File: config.mk
export PLATFORM = ihp-sg13g2
export DESIGN_NAME = axi4_lite_slave_ctrl_flat
export DESIGN_NICKNAME = d
export VERILOG_FILES = /design/src/rtl/axi4_lite_slave_ctrl_if.sv /design/src/rtl/axi4_lite_slave_ctrl.sv /design/src/flat_wrapper.sv
export SDC_FILE = /design/constraint.sdc
export NUM_CORES = 1
export LEC_CHECK = 0
export BUFFER_PORTS_ARGS = -buffer_cell sg13g2_buf_2
export CORE_MARGIN = 20
export CORE_UTILIZATION = 50
export CTS_CLUSTER_SIZE = 8
export DETAILED_ROUTE_END_ITERATION = 10
export PLACE_DENSITY = 0.74
export REMOVE_ABC_BUFFERS = 1
export SYNTH_ARGS = -nofsm -noshare
export SYNTH_HDL_FRONTEND = slang
export SYNTH_SLANG_ARGS = --single-unit
File: constraint.sdc
create_clock -name clk -period 1.19 [get_ports clk]
set_input_delay 0.238 -clock clk [delete_from_list [all_inputs] [get_ports clk]]
set_output_delay 0.238 -clock clk [all_outputs]
set_load 0.05 [all_outputs]
File: src/rtl/axi4_lite_slave_ctrl_if.sv
// AXI4-Lite bus bundle between an AXI master and axi4_lite_slave_ctrl.
interface axi4_lite_slave_ctrl_if #(
  parameter int ADDR_WIDTH = 32,
  parameter int DATA_WIDTH = 32
);
  logic [ADDR_WIDTH-1:0]   s_axi_awaddr;
  logic                    s_axi_awvalid;
  logic                    s_axi_awready;
  logic [DATA_WIDTH-1:0]   s_axi_wdata;
  logic [DATA_WIDTH/8-1:0] s_axi_wstrb;
  logic                    s_axi_wvalid;
  logic                    s_axi_wready;
  logic [1:0]              s_axi_bresp;
  logic                    s_axi_bvalid;
  logic                    s_axi_bready;
  logic [ADDR_WIDTH-1:0]   s_axi_araddr;
  logic                    s_axi_arvalid;
  logic                    s_axi_arready;
  logic [DATA_WIDTH-1:0]   s_axi_rdata;
  logic [1:0]              s_axi_rresp;
  logic                    s_axi_rvalid;
  logic                    s_axi_rready;

  modport slave (
    input  s_axi_awaddr, s_axi_awvalid, s_axi_wdata, s_axi_wstrb, s_axi_wvalid,
           s_axi_bready, s_axi_araddr, s_axi_arvalid, s_axi_rready,
    output s_axi_awready, s_axi_wready, s_axi_bresp, s_axi_bvalid,
           s_axi_arready, s_axi_rdata, s_axi_rresp, s_axi_rvalid
  );

  modport master (
    output s_axi_awaddr, s_axi_awvalid, s_axi_wdata, s_axi_wstrb, s_axi_wvalid,
           s_axi_bready, s_axi_araddr, s_axi_arvalid, s_axi_rready,
    input  s_axi_awready, s_axi_wready, s_axi_bresp, s_axi_bvalid,
           s_axi_arready, s_axi_rdata, s_axi_rresp, s_axi_rvalid
  );
endinterface

File: src/rtl/axi4_lite_slave_ctrl.sv
// AXI4-Lite slave engine: turns each accepted write/read into a one-cycle
// register-file request and returns the result on B/R. Read and write paths are independent.
module axi4_lite_slave_ctrl #(
  parameter int ADDR_WIDTH = 32,
  parameter int DATA_WIDTH = 32,
  parameter int NUM_REGS   = 16
) (
  input  logic                    clk,
  input  logic                    rst_n,
  axi4_lite_slave_ctrl_if.slave   axi,
  output logic [ADDR_WIDTH-1:0]   wr_addr_o,
  output logic [DATA_WIDTH-1:0]   wr_data_o,
  output logic [DATA_WIDTH/8-1:0] wr_strb_o,
  output logic                    wr_en_o,
  input  logic [1:0]              wr_resp_i,
  output logic [ADDR_WIDTH-1:0]   rd_addr_o,
  output logic                    rd_en_o,
  input  logic [DATA_WIDTH-1:0]   rd_data_i,
  input  logic [1:0]              rd_resp_i
);
  localparam int STRB_WIDTH = DATA_WIDTH / 8;
  localparam logic [ADDR_WIDTH-1:0] ADDR_LIMIT = ADDR_WIDTH'(NUM_REGS * 4);
  localparam logic [1:0] RESP_SLVERR = 2'b10;

  typedef enum logic [1:0] {W_IDLE, W_EXEC, W_RESP} w_state_e;
  typedef enum logic [1:0] {R_IDLE, R_EXEC, R_RESP} r_state_e;

  w_state_e              w_state_q;
  logic                  aw_held_q, w_held_q;
  logic                  awready_q, wready_q, bvalid_q;
  logic [1:0]            bresp_q;
  logic [ADDR_WIDTH-1:0] awaddr_q, wr_addr_q;
  logic [DATA_WIDTH-1:0] wdata_q, wr_data_q;
  logic [STRB_WIDTH-1:0] wstrb_q, wr_strb_q;
  logic                  wr_en_q;

  r_state_e              r_state_q;
  logic                  arready_q, rvalid_q, rd_en_q;
  logic [1:0]            rresp_q;
  logic [ADDR_WIDTH-1:0] rd_addr_q;
  logic [DATA_WIDTH-1:0] rdata_q;

  logic                  aw_hs, w_hs, aw_have, w_have, ar_hs;
  logic [ADDR_WIDTH-1:0] awaddr_d;
  logic [DATA_WIDTH-1:0] wdata_d;
  logic [STRB_WIDTH-1:0] wstrb_d;

  // Readies are only ever high in the IDLE states, so handshakes imply IDLE.
  assign aw_hs    = axi.s_axi_awvalid & awready_q;
  assign w_hs     = axi.s_axi_wvalid & wready_q;
  assign ar_hs    = axi.s_axi_arvalid & arready_q;
  assign aw_have  = aw_held_q | aw_hs;
  assign w_have   = w_held_q | w_hs;
  assign awaddr_d = aw_hs ? axi.s_axi_awaddr : awaddr_q;
  assign wdata_d  = w_hs ? axi.s_axi_wdata : wdata_q;
  assign wstrb_d  = w_hs ? axi.s_axi_wstrb : wstrb_q;

  always_ff @(posedge clk or negedge rst_n) begin
    if (!rst_n) begin
      w_state_q <= W_IDLE;
      aw_held_q <= 1'b0;
      w_held_q  <= 1'b0;
      awready_q <= 1'b0;
      wready_q  <= 1'b0;
      bvalid_q  <= 1'b0;
      bresp_q   <= 2'b00;
      awaddr_q  <= '0;
      wdata_q   <= '0;
      wstrb_q   <= '0;
      wr_addr_q <= '0;
      wr_data_q <= '0;
      wr_strb_q <= '0;
      wr_en_q   <= 1'b0;
    end else begin
      case (w_state_q)
        W_IDLE: begin
          if (aw_hs) begin
            aw_held_q <= 1'b1;
            awaddr_q  <= axi.s_axi_awaddr;
          end
          if (w_hs) begin
            w_held_q <= 1'b1;
            wdata_q  <= axi.s_axi_wdata;
            wstrb_q  <= axi.s_axi_wstrb;
          end
          if (aw_have && w_have) begin
            aw_held_q <= 1'b0;
            w_held_q  <= 1'b0;
            awready_q <= 1'b0;
            wready_q  <= 1'b0;
            wr_addr_q <= awaddr_d;
            wr_data_q <= wdata_d;
            wr_strb_q <= wstrb_d;
            wr_en_q   <= (awaddr_d < ADDR_LIMIT);
            w_state_q <= W_EXEC;
          end else begin
            awready_q <= ~aw_have;
            wready_q  <= ~w_have;
          end
        end
        W_EXEC: begin
          // wr_en_q doubles as the in-range flag for this transaction.
          wr_en_q   <= 1'b0;
          bvalid_q  <= 1'b1;
          bresp_q   <= wr_en_q ? wr_resp_i : RESP_SLVERR;
          w_state_q <= W_RESP;
        end
        W_RESP: begin
          if (axi.s_axi_bready) begin
            bvalid_q  <= 1'b0;
            awready_q <= 1'b1;
            wready_q  <= 1'b1;
            w_state_q <= W_IDLE;
          end
        end
        default: w_state_q <= W_IDLE;
      endcase
    end
  end

  always_ff @(posedge clk or negedge rst_n) begin
    if (!rst_n) begin
      r_state_q <= R_IDLE;
      arready_q <= 1'b0;
      rvalid_q  <= 1'b0;
      rd_en_q   <= 1'b0;
      rresp_q   <= 2'b00;
      rd_addr_q <= '0;
      rdata_q   <= '0;
    end else begin
      case (r_state_q)
        R_IDLE: begin
          if (ar_hs) begin
            arready_q <= 1'b0;
            rd_addr_q <= axi.s_axi_araddr;
            rd_en_q   <= (axi.s_axi_araddr < ADDR_LIMIT);
            r_state_q <= R_EXEC;
          end else begin
            arready_q <= 1'b1;
          end
        end
        R_EXEC: begin
          rd_en_q   <= 1'b0;
          rvalid_q  <= 1'b1;
          rdata_q   <= rd_en_q ? rd_data_i : '0;
          rresp_q   <= rd_en_q ? rd_resp_i : RESP_SLVERR;
          r_state_q <= R_RESP;
        end
        R_RESP: begin
          if (axi.s_axi_rready) begin
            rvalid_q  <= 1'b0;
            arready_q <= 1'b1;
            r_state_q <= R_IDLE;
          end
        end
        default: r_state_q <= R_IDLE;
      endcase
    end
  end

  assign axi.s_axi_awready = awready_q;
  assign axi.s_axi_wready  = wready_q;
  assign axi.s_axi_bvalid  = bvalid_q;
  assign axi.s_axi_bresp   = bresp_q;
  assign axi.s_axi_arready = arready_q;
  assign axi.s_axi_rvalid  = rvalid_q;
  assign axi.s_axi_rdata   = rdata_q;
  assign axi.s_axi_rresp   = rresp_q;
  assign wr_addr_o         = wr_addr_q;
  assign wr_data_o         = wr_data_q;
  assign wr_strb_o         = wr_strb_q;
  assign wr_en_o           = wr_en_q;
  assign rd_addr_o         = rd_addr_q;
  assign rd_en_o           = rd_en_q;
endmodule

File: src/flat_wrapper.sv
// flat-port wrapper written by rule: the top's interface ports become plain ports
module axi4_lite_slave_ctrl_flat 
#(
  parameter int ADDR_WIDTH = 32,
  parameter int DATA_WIDTH = 32,
  parameter int NUM_REGS   = 16
)
  (clk, rst_n, wr_addr_o, wr_data_o, wr_strb_o, wr_en_o, wr_resp_i, rd_addr_o, rd_en_o, rd_data_i, rd_resp_i, axi_s_axi_awaddr, axi_s_axi_awvalid, axi_s_axi_wdata, axi_s_axi_wstrb, axi_s_axi_wvalid, axi_s_axi_bready, axi_s_axi_araddr, axi_s_axi_arvalid, axi_s_axi_rready, axi_s_axi_awready, axi_s_axi_wready, axi_s_axi_bresp, axi_s_axi_bvalid, axi_s_axi_arready, axi_s_axi_rdata, axi_s_axi_rresp, axi_s_axi_rvalid);
  axi4_lite_slave_ctrl_if #(.ADDR_WIDTH(ADDR_WIDTH), .DATA_WIDTH(DATA_WIDTH)) axi_i ();
  input  logic clk;
  input  logic rst_n;
  output logic [ADDR_WIDTH-1:0] wr_addr_o;
  output logic [DATA_WIDTH-1:0] wr_data_o;
  output logic [DATA_WIDTH/8-1:0] wr_strb_o;
  output logic wr_en_o;
  input  logic [1:0] wr_resp_i;
  output logic [ADDR_WIDTH-1:0] rd_addr_o;
  output logic rd_en_o;
  input  logic [DATA_WIDTH-1:0] rd_data_i;
  input  logic [1:0] rd_resp_i;
  input wire logic [$bits(axi_i.s_axi_awaddr)-1:0] axi_s_axi_awaddr;
  input wire logic [$bits(axi_i.s_axi_awvalid)-1:0] axi_s_axi_awvalid;
  input wire logic [$bits(axi_i.s_axi_wdata)-1:0] axi_s_axi_wdata;
  input wire logic [$bits(axi_i.s_axi_wstrb)-1:0] axi_s_axi_wstrb;
  input wire logic [$bits(axi_i.s_axi_wvalid)-1:0] axi_s_axi_wvalid;
  input wire logic [$bits(axi_i.s_axi_bready)-1:0] axi_s_axi_bready;
  input wire logic [$bits(axi_i.s_axi_araddr)-1:0] axi_s_axi_araddr;
  input wire logic [$bits(axi_i.s_axi_arvalid)-1:0] axi_s_axi_arvalid;
  input wire logic [$bits(axi_i.s_axi_rready)-1:0] axi_s_axi_rready;
  output wire logic [$bits(axi_i.s_axi_awready)-1:0] axi_s_axi_awready;
  output wire logic [$bits(axi_i.s_axi_wready)-1:0] axi_s_axi_wready;
  output wire logic [$bits(axi_i.s_axi_bresp)-1:0] axi_s_axi_bresp;
  output wire logic [$bits(axi_i.s_axi_bvalid)-1:0] axi_s_axi_bvalid;
  output wire logic [$bits(axi_i.s_axi_arready)-1:0] axi_s_axi_arready;
  output wire logic [$bits(axi_i.s_axi_rdata)-1:0] axi_s_axi_rdata;
  output wire logic [$bits(axi_i.s_axi_rresp)-1:0] axi_s_axi_rresp;
  output wire logic [$bits(axi_i.s_axi_rvalid)-1:0] axi_s_axi_rvalid;
  assign axi_i.s_axi_awaddr = axi_s_axi_awaddr;
  assign axi_i.s_axi_awvalid = axi_s_axi_awvalid;
  assign axi_i.s_axi_wdata = axi_s_axi_wdata;
  assign axi_i.s_axi_wstrb = axi_s_axi_wstrb;
  assign axi_i.s_axi_wvalid = axi_s_axi_wvalid;
  assign axi_i.s_axi_bready = axi_s_axi_bready;
  assign axi_i.s_axi_araddr = axi_s_axi_araddr;
  assign axi_i.s_axi_arvalid = axi_s_axi_arvalid;
  assign axi_i.s_axi_rready = axi_s_axi_rready;
  assign axi_s_axi_awready = axi_i.s_axi_awready;
  assign axi_s_axi_wready = axi_i.s_axi_wready;
  assign axi_s_axi_bresp = axi_i.s_axi_bresp;
  assign axi_s_axi_bvalid = axi_i.s_axi_bvalid;
  assign axi_s_axi_arready = axi_i.s_axi_arready;
  assign axi_s_axi_rdata = axi_i.s_axi_rdata;
  assign axi_s_axi_rresp = axi_i.s_axi_rresp;
  assign axi_s_axi_rvalid = axi_i.s_axi_rvalid;
  axi4_lite_slave_ctrl #(.ADDR_WIDTH(ADDR_WIDTH), .DATA_WIDTH(DATA_WIDTH), .NUM_REGS(NUM_REGS)) u_core (.clk(clk), .rst_n(rst_n), .axi(axi_i), .wr_addr_o(wr_addr_o), .wr_data_o(wr_data_o), .wr_strb_o(wr_strb_o), .wr_en_o(wr_en_o), .wr_resp_i(wr_resp_i), .rd_addr_o(rd_addr_o), .rd_en_o(rd_en_o), .rd_data_i(rd_data_i), .rd_resp_i(rd_resp_i));
endmodule
After elaboration in Yosys (flattened, before gate mapping)
Cells that the tools add are included.
- flip-flop bits (word level): 217
- output and inout bits: 143
- bits of input ports: 143
- logic and storage cells: 93
- eq/ne operators: 8
- magnitude comparators: 2
- reductions and logical operators: 23
- bitwise gates (word level): 7
- multiplexer cells: 32
- operator list (cell ; number):
    $mux 32 ; 3
    $lt 32x7->1 const B ; 2
    $reduce_and 2->1 ; 12
    $reduce_bool 2->1 ; 8
    $pmux 1 s2 ; 7
    $mux 1 ; 13
    $mux 2 ; 6
    $pmux 2 s3 ; 2
    $eq 2x1->1 const B ; 2
    $eq 2x2->1 const B ; 2
    $logic_not 2->1 ; 2
    $mux 4 ; 1
    $ne 2x1->1 const B ; 2
    $ne 2x2->1 const B ; 2
    $and 1x1->1 ; 3
    $not 1->1 ; 2
    $or 1x1->1 ; 2
    $logic_and 1x1->1 ; 1

Logic depth before layout (Yosys ltp)
Gate-level depths: netlist of the first run.
- depth in word-level cells: 5
- mapped depth: 7
- depth with buffers taken out: 5

Least setup slack after synthesis of the first run
Ideal clock, no wire load.
- path kind: register to register
- from: register u_core.wready_q (netlist: u_core.axi.s_axi_wready)
- to: register u_core.wr_addr_q[0] (netlist: u_core.wr_addr_o[0])
- setup slack: 67 ps
- stages on the path, launching flop included: 6
- buffers on the path: 2
- setup time: 123 ps
- period minus slack after synthesis: 1123 ps
- arrival: 999 ps
- cells stage by stage: dfrbpq_1 -> a21o_1 -> and3_2 -> buf_16 -> buf_16 -> mux2_1
- word-level cells in the longest chain between the ends: 4
- ends and longest elaborated chain (element ; line ; source):
    start, declared ; axi4_lite_slave_ctrl.sv:30 ; logic awready_q, wready_q, bvalid_q;
    start signal, assigned ; axi4_lite_slave_ctrl.sv:98 ; wready_q <= ~w_have;
    $and 1x1->1 ; axi4_lite_slave_ctrl.sv:50 ; assign w_hs = axi.s_axi_wvalid & wready_q;
    $or 1x1->1 ; axi4_lite_slave_ctrl.sv:53 ; assign w_have = w_held_q | w_hs;
    $logic_and 1x1->1 ; axi4_lite_slave_ctrl.sv:86 ; if (aw_have && w_have) begin
    $reduce_and 2->1 (no source line) ; n/a ;
    end signal, assigned ; axi4_lite_slave_ctrl.sv:91 ; wr_addr_q <= awaddr_d;
    end, declared ; axi4_lite_slave_ctrl.sv:32 ; logic [ADDR_WIDTH-1:0] awaddr_q, wr_addr_q;
Every way passes these cells.
A chain may end at the register's enable or synchronous reset.

Worst setup path in the final report of the first run
- from: register u_core.awready_q (netlist: u_core.axi.s_axi_awready)
- to: register u_core.wr_data_q[28] (netlist: u_core.wr_data_o[28])
- word-level cells in the longest chain between the ends: 4
- ends and longest elaborated chain (element ; line ; source):
    start, declared ; axi4_lite_slave_ctrl.sv:30 ;
    start signal, assigned ; axi4_lite_slave_ctrl.sv:97 ; awready_q <= ~aw_have;
    $and 1x1->1 ; axi4_lite_slave_ctrl.sv:49 ; assign aw_hs = axi.s_axi_awvalid & awready_q;
    $or 1x1->1 ; axi4_lite_slave_ctrl.sv:52 ; assign aw_have = aw_held_q | aw_hs;
    $logic_and 1x1->1 ; axi4_lite_slave_ctrl.sv:86 ;
    $reduce_and 2->1 (no source line) ; n/a ;
    end signal, assigned ; axi4_lite_slave_ctrl.sv:92 ; wr_data_q <= wdata_d;
    end, declared ; axi4_lite_slave_ctrl.sv:33 ; logic [DATA_WIDTH-1:0] wdata_q, wr_data_q;
Every way passes these cells.

==> results of run 1 <==
cells in the mapped netlist (all sizes together):
cell and instances:
and4 2, inv 8, buf 48, nor2 39
nand2 77, a21oi 81, a21o 2, or4 1
mux2 165, o21ai 43, dfrbpq 217, or3 1
a22oi 2, nand2b 5, and2 39, nor2b 3
nor4 18, and3 2, nand4 2
worst max-delay path: stages (launching register included):
cell and delay (ns):
dfrbpq_1 0.21, a21o_1 0.14, and3_2 0.16, buf_8 0.10
buf_4 0.12, buf_4 0.12, nor2_1 0.04, a21oi_1 0.08
state kept, by name, indices dropped and copies added (netlist names), 4 cells and up:
signal and count:
u_core.wr_strb_o 4, u_core.wstrb_q 4, u_core.axi.s_axi_rdata 32, u_core.wr_data_o 32, u_core.wr_addr_o 32, u_core.wdata_q 32
u_core.awaddr_q 32, u_core.rd_addr_o 32
kinds of logic (layout without fill, tap and decap cells):
| logic type | count (synthesis) | in the layout | synth area share |
|---|---|---|---|
| muxes | 165 | 165 | 0.1719 |
| AOI/OAI and AO/OA | 128 | 128 | 0.07447 |
| DFF | 217 | 217 | 0.6103 |
| buffers and inverters | 56 | 451 | 0.05302 |
| and+or+nand+nor | 189 | 189 | 0.09041 |
through the flow:
stage | std cells | hold slack, ns | area [µm²] | util
6_report | 1150 | 0.1147 | 21840 | 0.6462
5_1_grt | 1150 | 0.08354 | 21840 | 0.6462
4_1_cts | 1143 | 0.09064 | 21780 | 0.6445
3_5_place_dp | 1109 | 0.2745 | 20320 | 0.6014
3_3_place_gp | 1107 | 0.2707 | 20310 | 0.6009
2_1_floorplan | 707 | 0.2648 | 16550 | -
final cells by class:
type | count | area (µm²)
fill | 1555 | 11960
sequential | 217 | 10630
multi-input combinational | 482 | 5866
timing repair buffer | 408 | 3848
clock buffer | 34 | 1433
inverter | 8 | 48.99
clock inverter | 1 | 5.443
worst max-delay path by stage:
stage	start	to	slack, ns
after floorplan	u_core.axi.s_axi_awready	u_core.awaddr_q[0]	-1.22
after global placement	axi_s_axi_awvalid	u_core.wr_addr_o[7]	0.05
after detailed placement	axi_s_axi_wvalid	u_core.wr_data_o[28]	-0.45
after CTS	u_core.axi.s_axi_wready	u_core.wr_data_o[28]	0.01
after global routing	u_core.axi.s_axi_awready	u_core.wr_data_o[28]	-0.0007
final	u_core.axi.s_axi_awready	u_core.wr_data_o[28]	0.08
per-layer routing:
metal   GRT usage  wire [µm]  up-vias
Metal5          0         14        -
Metal3     0.1449      15950       79
Metal1          -          -     3590
Metal2     0.2244      19250     3132
Metal4  0.0007710        669        4
report_power, final:
part           switching [mW]  total [mW]  internal, mW
logic                    5.83        10.1          4.27
registers                1.15        15.3          14.1
clock network            2.05        5.88          3.83
timing repair:
item / CTS / global route
setup endpoints to repair: 38 / 13
setup buffers: 0 / 7
gates resized for setup: 8 / 2
endpoints found under the hold margin: 0 / 0
pin swaps: 0 / 4
==> impl_metrics.toml, run 1 <==
[outcome]
outcome = "finished clean"

[synthesis]
synth.area.top_cells = "dfrbpq_1 61%, mux2_1 17%, nand2_1 3.2%"
yosysSeqAreaShare = 0.6103
ys_warn_count = 1
synth_seq_cells = 217
synth_area_mm2 = 0.01742
yosys.area.top_type_share = 0.6103
yosysUniqueCellTypes = 28
synth_top_area_cell = "dfrbpq_1"
synthCells = 755
avgSynthCellArea_um2 = 23.07

[timing]
slew_headroom = 0.8869
fin_crit_sh = 0.9324
worstMarginPinSlew_ns = 0.2835
finalHoldViolations = 0
fmax_mhz = 901.2
setup_viol = 0
worst_slack_ns = 0.08040
slew_viol_final = 0
worst_clock_skew_ns = 0.006367
setup_tns_ns = 0
drv_fanout = 0
period_minus_slack_ns = 1.110

[routing]
vias = 6805
routed_wl_mm = 35.89
wl_per_cell_um = 31.21
vias_per_cell = 5.917
post-route-drc-count = 0
detail-route-antenna-nets = 0
drtIter0Drc = 236
first_pass_iters = 4

[die]
die_w_um = 226.7
die_y_um = 226.7
rows = 48
core_area_mm2 = 0.03379
die-area_mm2 = 0.05137
start_util = 0.5155
ios = 286
tap_cells = 0

[setup_path]
path_max_fanout = 8
cp-start-kind = "register"
required_ns = 1.36
arrival_ns = 1.28
rr_startpoint = "u_core.axi.s_axi_awready"
worst-setup-path-type = "register to register"
r2r-end = "u_core.wr_data_o[28]"
r2r_slack_ns = 0.08
ff2ff_path_depth = 7
endpoint_kind = "register"

[place]
hpwl_mm = 28.68
io_buffers = 285
post-place-ws_ns = -0.4490
gp_congestion = 0.5844

[cts]
root_buffer = "buf_8"
worstSkewPairLatency_ns = 0.30
ctsHoldBuffers = 0
cts_tree = "built"
cts_buffers = 33
cts.reportedPaths.clkPinSlew_ns = 0.03
cts_max_path_buffers = 3
htree_levels = 2
clock_sinks = 217

[min_path]
hold_class = "input pin to register"
min_from = "rd_data_i[23]"
hold_depth = 3
hold_end = "u_core.axi.s_axi_rdata[23]"

[flow_run]
drv_cap = 0

[grt]
antenna_found_initial = 0
grt_max_degree = 9
grt_pass1_wl_mm = 53.87
grt_pass1_vias = 7470
grt-ovfl-total = 0
grt.total_usage = 0.09036

[final_layout]
n_antenna_cell = 0
final_cell_mix = "314 x buf_2, 215 x dfrbpq_1, 165 x mux2_1, 76 x nand2_1, 69 x buf_1"
final_common_cell = "buf_2"
syn_to_final_growth_pct = 25.35
drive_above_1_share = 0.3496
final_nets = 1293

[power]
p_leak_nw = 932.6
powerDensity_mw_per_mm2 = 1431
vdd_ir_drop_max_uv = 15470
power_mw = 31.25
Power figures use the tool's default switching activity.
==> inputs of run 2 (changes only) <==
--- a/config.mk
+++ b/config.mk
@@ -5,6 +5,7 @@
 export SDC_FILE = /design/constraint.sdc
 export NUM_CORES = 1
 export LEC_CHECK = 0
+export ABC_AREA = 1
 export BUFFER_PORTS_ARGS = -buffer_cell sg13g2_buf_2
 export CORE_MARGIN = 20
 export CORE_UTILIZATION = 50
==> impl_metrics.toml, run 2 <==
[setup_path]
path_cells = "nand2_2 -> nand2_1 -> nand2_2 -> nor2_2 -> buf_8 -> buf_16 -> buf_4 -> buf_1 -> nor2_1 -> a21oi_1"
arrival_ns = 1.29
endpoint_kind = "register"
required_ns = 1.36
slowest_delay_ns = 0.20
path_max_fanout = 8
critPathSlowestCell = "dfrbpq_2"
rr_startpoint = "u_core.axi.s_axi_awready"
cp-start-kind = "register"
critPathMostFrequentCell = "nand2_2"
worst-setup-path-type = "register to register"
critPathLaunch = "u_core.axi.s_axi_awready"

[synthesis]
yosys.area.top_type_share = 0.6012
yosysUniqueCellTypes = 24
yosys_most_used_dff = "dfrbpq_1"
synth_seq_cells = 217
yosys-top-cells-count = "217 x dfrbpq_1, 146 x nand2_1, 125 x inv_1"
avgSynthCellArea_um2 = 17.22
synth_top_area_cell = "dfrbpq_1"
synthCells = 1027
synth.most_common_cell = "dfrbpq_1"
synth.area.top_cells = "dfrbpq_1 60%, o21ai_1 6.1%, nand2_1 6.0%"
synth_area_mm2 = 0.01768
yosysSeqAreaShare = 0.6012
ys_warn_count = 1

[power]
p_leak_nw = 915.1
powerDensity_mw_per_mm2 = 1385
power_mw = 31.54
vdd_ir_drop_max_uv = 17920

[final_layout]
n_antenna_cell = 0
postLayoutCellArea_mm2 = 0.02277
syn_to_final_growth_pct = 28.78
drive_above_1_share = 0.2874
fin_cells = 1472
final_cell_mix = "331 x buf_2, 216 x dfrbpq_1, 146 x nand2_1, 126 x inv_1, 119 x o21ai_1"
final_nets = 1615
fin_util = 0.6551
final_common_cell = "buf_2"

[timing]
rsz0062_at_grt = "true"
worst_slack_ns = 0.07352
worst_clock_skew_ns = 0.006109
slew_viol_final = 0
finalHoldViolations = 0
worstMarginPinSlew_ns = 0.2290
fin_crit_sh = 0.9382
slew_headroom = 0.9087
drv_fanout = 0
setup_viol = 0
fmax_mhz = 895.7
period_minus_slack_ns = 1.116

[routing]
post-route-drc-count = 0
routed_wl_mm = 37.78
vias_per_cell = 5.480
drtIter0Drc = 319
detail-route-antenna-nets = 0
vias = 8066
first_pass_iters = 4
wl_per_cell_um = 25.66

[min_path]
hold_class = "input pin to register"
min_from = "rd_data_i[7]"

[die]
die_y_um = 228.1
ios = 286
start_util = 0.5087
die_w_um = 228.1
die-area_mm2 = 0.05201
rows = 49
tap_cells = 0
core_area_mm2 = 0.03476

[cts]
cts_tree = "built"
cts_buffers = 33
worstSkewPairLatency_ns = 0.30
ctsHoldBuffers = 0
cts.reportedPaths.clkPinSlew_ns = 0.03
htree_levels = 2
clock_sinks = 217
cts_max_path_buffers = 3
root_buffer = "buf_8"

[place]
post-place-ws_ns = -0.1898
hpwl_mm = 30.65
gp_congestion = 0.5894
io_buffers = 285
place_inst = 1434
postPlaceCellArea_mm2 = 0.02129

[grt]
grt_pass1_vias = 8609
metal3_usage = 0.1541
grt_max_degree = 9
use_metal2 = 0.2295
grt_pass1_wl_mm = 57.58
antenna_found_initial = 0
grt-ovfl-total = 0
grt.total_usage = 0.09390
top_usage_layer = "Metal2"
grt_util_metal4 = 0

[flow_run]
drv_cap = 0

[outcome]
outcome = "finished clean"
run 2: changes by cell type after synthesis, moves of 46 or more:
cell     change
nand2_1     +70
nor2_1      +81
o21ai_1     +76
inv_1      +118
mux2_1     -141
nand3_1     +46
run 2: where the power goes:
part | switching [mW] | internal [mW]
logic | 6.74 | 3.92
registers | 0.975 | 14.0
clock network | 2.05 | 3.83
total | 9.76 | 21.8
run 2: worst paths after layout:
path | end | slack, ns | cells past startpoint
hold / removal | u_core.axi.s_axi_rdata[7] | 0.11 | 3
setup reg to reg | u_core.wr_addr_o[22] | 0.07 | 10
hold reg to reg | u_core.rd_addr_o[23] | 0.29 | 2
min in group asynchronous | u_core.r_state_q[1] | 0.31 | 3
setup / recovery | u_core.wr_addr_o[22] | 0.07 | 10
max in group asynchronous | u_core.wr_data_o[24] | 0.58 | 4
run 2: cells by family (layout without fill, tap and decap cells):
logic type | count (synthesis) | count (layout) | synth area share
compound gates | 235 | 235 | 0.1248
buf+inv | 190 | 635 | 0.08968
flops | 217 | 217 | 0.6012
simple gates | 361 | 361 | 0.1598
mux | 24 | 24 | 0.02463
run 2: repair_timing:
action	in CTS	in global routing
pin swaps	2	2
endpoints found under the setup margin	17	58
setup buffers	3	0
gates resized for setup	2	5
run 2: metrics by stage:
| stage | hold WS (ns) | setup TNS (ns) |
|---|---|---|
| 2_1_floorplan | 0.2657 | -290.63 |
| 3_3_place_gp | 0.2767 | -0.005191 |
| 3_5_place_dp | 0.2818 | -2.005 |
| 4_1_cts | 0.08489 | 0 |
| 5_1_grt | 0.08602 | -0.1500 |
| 6_report | 0.1106 | 0 |
run 2: area by class of cell:
class | count | area (µm²)
fill | 1733 | 11990
timing repair buffer | 473 | 4520
sequential | 217 | 10630
clock buffer | 34 | 1433
clock inverter | 1 | 5.443
multi-input combinational | 620 | 5476
inverter | 127 | 705.8
run 2: critical path, delay by kind of cell (launching register included):
family | cells | cell delay (ns)
AO/OA/AOI/OAI | 1 | 0.07
flip-flops | 1 | 0.20
buffers and inverters | 4 | 0.37
AND/OR/NAND/NOR | 5 | 0.35
run 2: routing by layer:
| layer | wire length, µm | up-vias |
|---|---|---|
| Metal1 | - | 4366 |
| Metal2 | 20260 | 3647 |
| Metal3 | 17110 | 53 |
| Metal4 | 405 | 0 |
| Metal5 | 0 | - |
==> inputs of run 3 (changes only) <==
--- a/config.mk
+++ b/config.mk
@@ -7,11 +7,13 @@
 export LEC_CHECK = 0
 export ABC_AREA = 1
 export BUFFER_PORTS_ARGS = -buffer_cell sg13g2_buf_2
+export CELL_PAD_IN_SITES_DETAIL_PLACEMENT = 1
+export CELL_PAD_IN_SITES_GLOBAL_PLACEMENT = 1
 export CORE_MARGIN = 20
-export CORE_UTILIZATION = 50
+export CORE_UTILIZATION = 42
 export CTS_CLUSTER_SIZE = 8
 export DETAILED_ROUTE_END_ITERATION = 10
-export PLACE_DENSITY = 0.74
+export PLACE_DENSITY = 0.78
 export REMOVE_ABC_BUFFERS = 1
 export SYNTH_ARGS = -nofsm -noshare
 export SYNTH_HDL_FRONTEND = slang
==> impl_metrics.toml, run 3 (synthesized netlist as in run 2, its figures left out) <==
[outcome]
outcome = "finished clean"

[setup_path]
r2r-end = "u_core.wr_addr_o[13]"
cp-start-kind = "register"
path_max_fanout = 8
worst-setup-path-type = "register to register"
rr_startpoint = "u_core.axi.s_axi_awready"
arrival_ns = 1.30
required_ns = 1.36
ff2ff_path_depth = 10
endpoint_kind = "register"
r2r_slack_ns = 0.05

[place]
gp_congestion = 0.5946
post-place-ws_ns = -0.05677
hpwl_mm = 33.67
place_inst = 1425
io_buffers = 285

[timing]
period_minus_slack_ns = 1.136
fin_crit_sh = 0.9544
holdWs_ns = 0.1020
rsz0062_at_grt = "true"
slew_viol_final = 0
slew_headroom = 0.9035
finalHoldViolations = 0
worst_clock_skew_ns = 0.007310
worstMarginPinSlew_ns = 0.2420
drv_fanout = 0
fmax_mhz = 880.5
worst_slack_ns = 0.05429
setup_viol = 0

[power]
p_switching_mw = 9.966
powerDensity_mw_per_mm2 = 1394
vdd_ir_drop_max_uv = 35210
combPwrFrac = 0.337
p_leak_nw = 1159
swShare = 0.3148
p_int_mw = 21.69
pwr-share-seq = 0.475
clock_power_share = 0.188

[die]
die_y_um = 245.2
die_w_um = 245.2
ios = 286
die-area_mm2 = 0.06012
core_area_mm2 = 0.04106
start_util = 0.4306
tap_cells = 0
rows = 53

[final_layout]
n_antenna_cell = 0
final_common_cell = "buf_2"
nFillCells = 2748
multi_input_area_mm2 = 0.005498
syn_to_final_growth_pct = 28.45
fin_cells = 1460
drive_above_1_share = 0.2897
register_area_mm2 = 0.01063
final_cell_mix = "318 x buf_2, 217 x dfrbpq_1, 143 x nand2_1, 126 x inv_1, 119 x o21ai_1"
final_nets = 1603

[cts]
clock_sinks = 217
htree_levels = 2
worstSkewPairLatency_ns = 0.30
cts_buffers = 33
cts.reportedPaths.clkPinSlew_ns = 0.03
cts_tree = "built"
cts_max_path_buffers = 3
root_buffer = "buf_8"

[routing]
first_pass_iters = 4
vias_per_cell = 5.640
detail-route-antenna-nets = 0
wl_metal2_mm = 23.08
wl_per_cell_um = 28.91
post-route-drc-count = 0
vias = 8234
wl_metal3_mm = 18.55
metal4WireLength_um = 577
routed_wl_mm = 42.21
drtIter0Drc = 341

[grt]
grt.total_usage = 0.09122
grt-ovfl-total = 0
grt_max_degree = 9
antenna_found_initial = 0
grt_pass1_wl_mm = 64.73
grt_pass1_vias = 9062

[min_path]
min_from = "wr_resp_i[0]"
hold_class = "input pin to register"
hold_end = "u_core.axi.s_axi_bresp[0]"
hold_depth = 3

[flow_run]
drv_cap = 0
[run 3: per-stage QoR]
| step | power (mW) | TNS, ns | utilization | instance area [µm²] |
|---|---|---|---|---|
| after floorplan | 21.34 | -290.63 | - | 16800 |
| after global placement | 25.36 | -0.1981 | 0.5166 | 21210 |
| after detailed placement | 25.73 | -1.321 | 0.5168 | 21220 |
| after CTS | 31.80 | 0 | 0.5520 | 22670 |
| after global routing | 33.15 | -0.04241 | 0.5532 | 22710 |
| final | 31.66 | 0 | 0.5532 | 22710 |
[run 3: what timing repair did]
action | CTS | global route
gates cloned | 0 | 0
setup buffers | 0 | 0
setup endpoints to repair | 2 | 60
hold buffers | 0 | 0
resized for setup | 2 | 14
[run 3: layout make-up]
class                      count  share of cell area
sequential                   217              0.4680
timing repair buffer         461              0.1955
inverter                     127             0.03107
multi-input combinational    620              0.2420
clock inverter                 1           0.0002396
clock buffer                  34             0.06310
[run 3: worst max path at each step]
stage	start	to	slack, ns	cells past startpoint
after floorplan	u_core.axi.s_axi_wready	u_core.wr_addr_o[31]	-2.27	5
after global placement	axi_s_axi_awvalid	u_core.wr_en_o	-0.04	12
after detailed placement	axi_s_axi_awvalid	u_core.wr_en_o	-0.06	12
after CTS	u_core.w_state_q[0]	u_core.wdata_q[9]	0.03	7
after global routing	u_core.axi.s_axi_awready	u_core.wr_addr_o[13]	-0.02	10
final	u_core.axi.s_axi_awready	u_core.wr_addr_o[13]	0.05	10
[run 3: layer usage]
layer	up-vias	track usage	part of all wire
Metal5	-	0	0
Metal4	0	0.001153	0.014
Metal3	71	0.1436	0.44
Metal2	3823	0.2294	0.55
Metal1	4340	-	-
[run 3: power by group through the flow]
stage | Combinational [mW] | Sequential, mW | Clock (mW)
floorplan | 3.63 | 17.7 | 0
global placement | 10.3 | 15.1 | 0
detailed placement | 10.6 | 15.1 | 0
CTS | 10.7 | 15.1 | 6.02
global route | 11.6 | 15.3 | 6.27
finish | 10.7 | 15.0 | 5.94
[run 3: worst max-delay path, cell delays in order, from the launching register on]
cell and delay (ns):
dfrbpq_1 0.21, nand2_2 0.08, buf_8 0.10, nand2_1 0.06, nand2_2 0.06, nor2_2 0.08
buf_4 0.13, buf_8 0.09, buf_8 0.08, nor2_1 0.04, a21oi_1 0.09
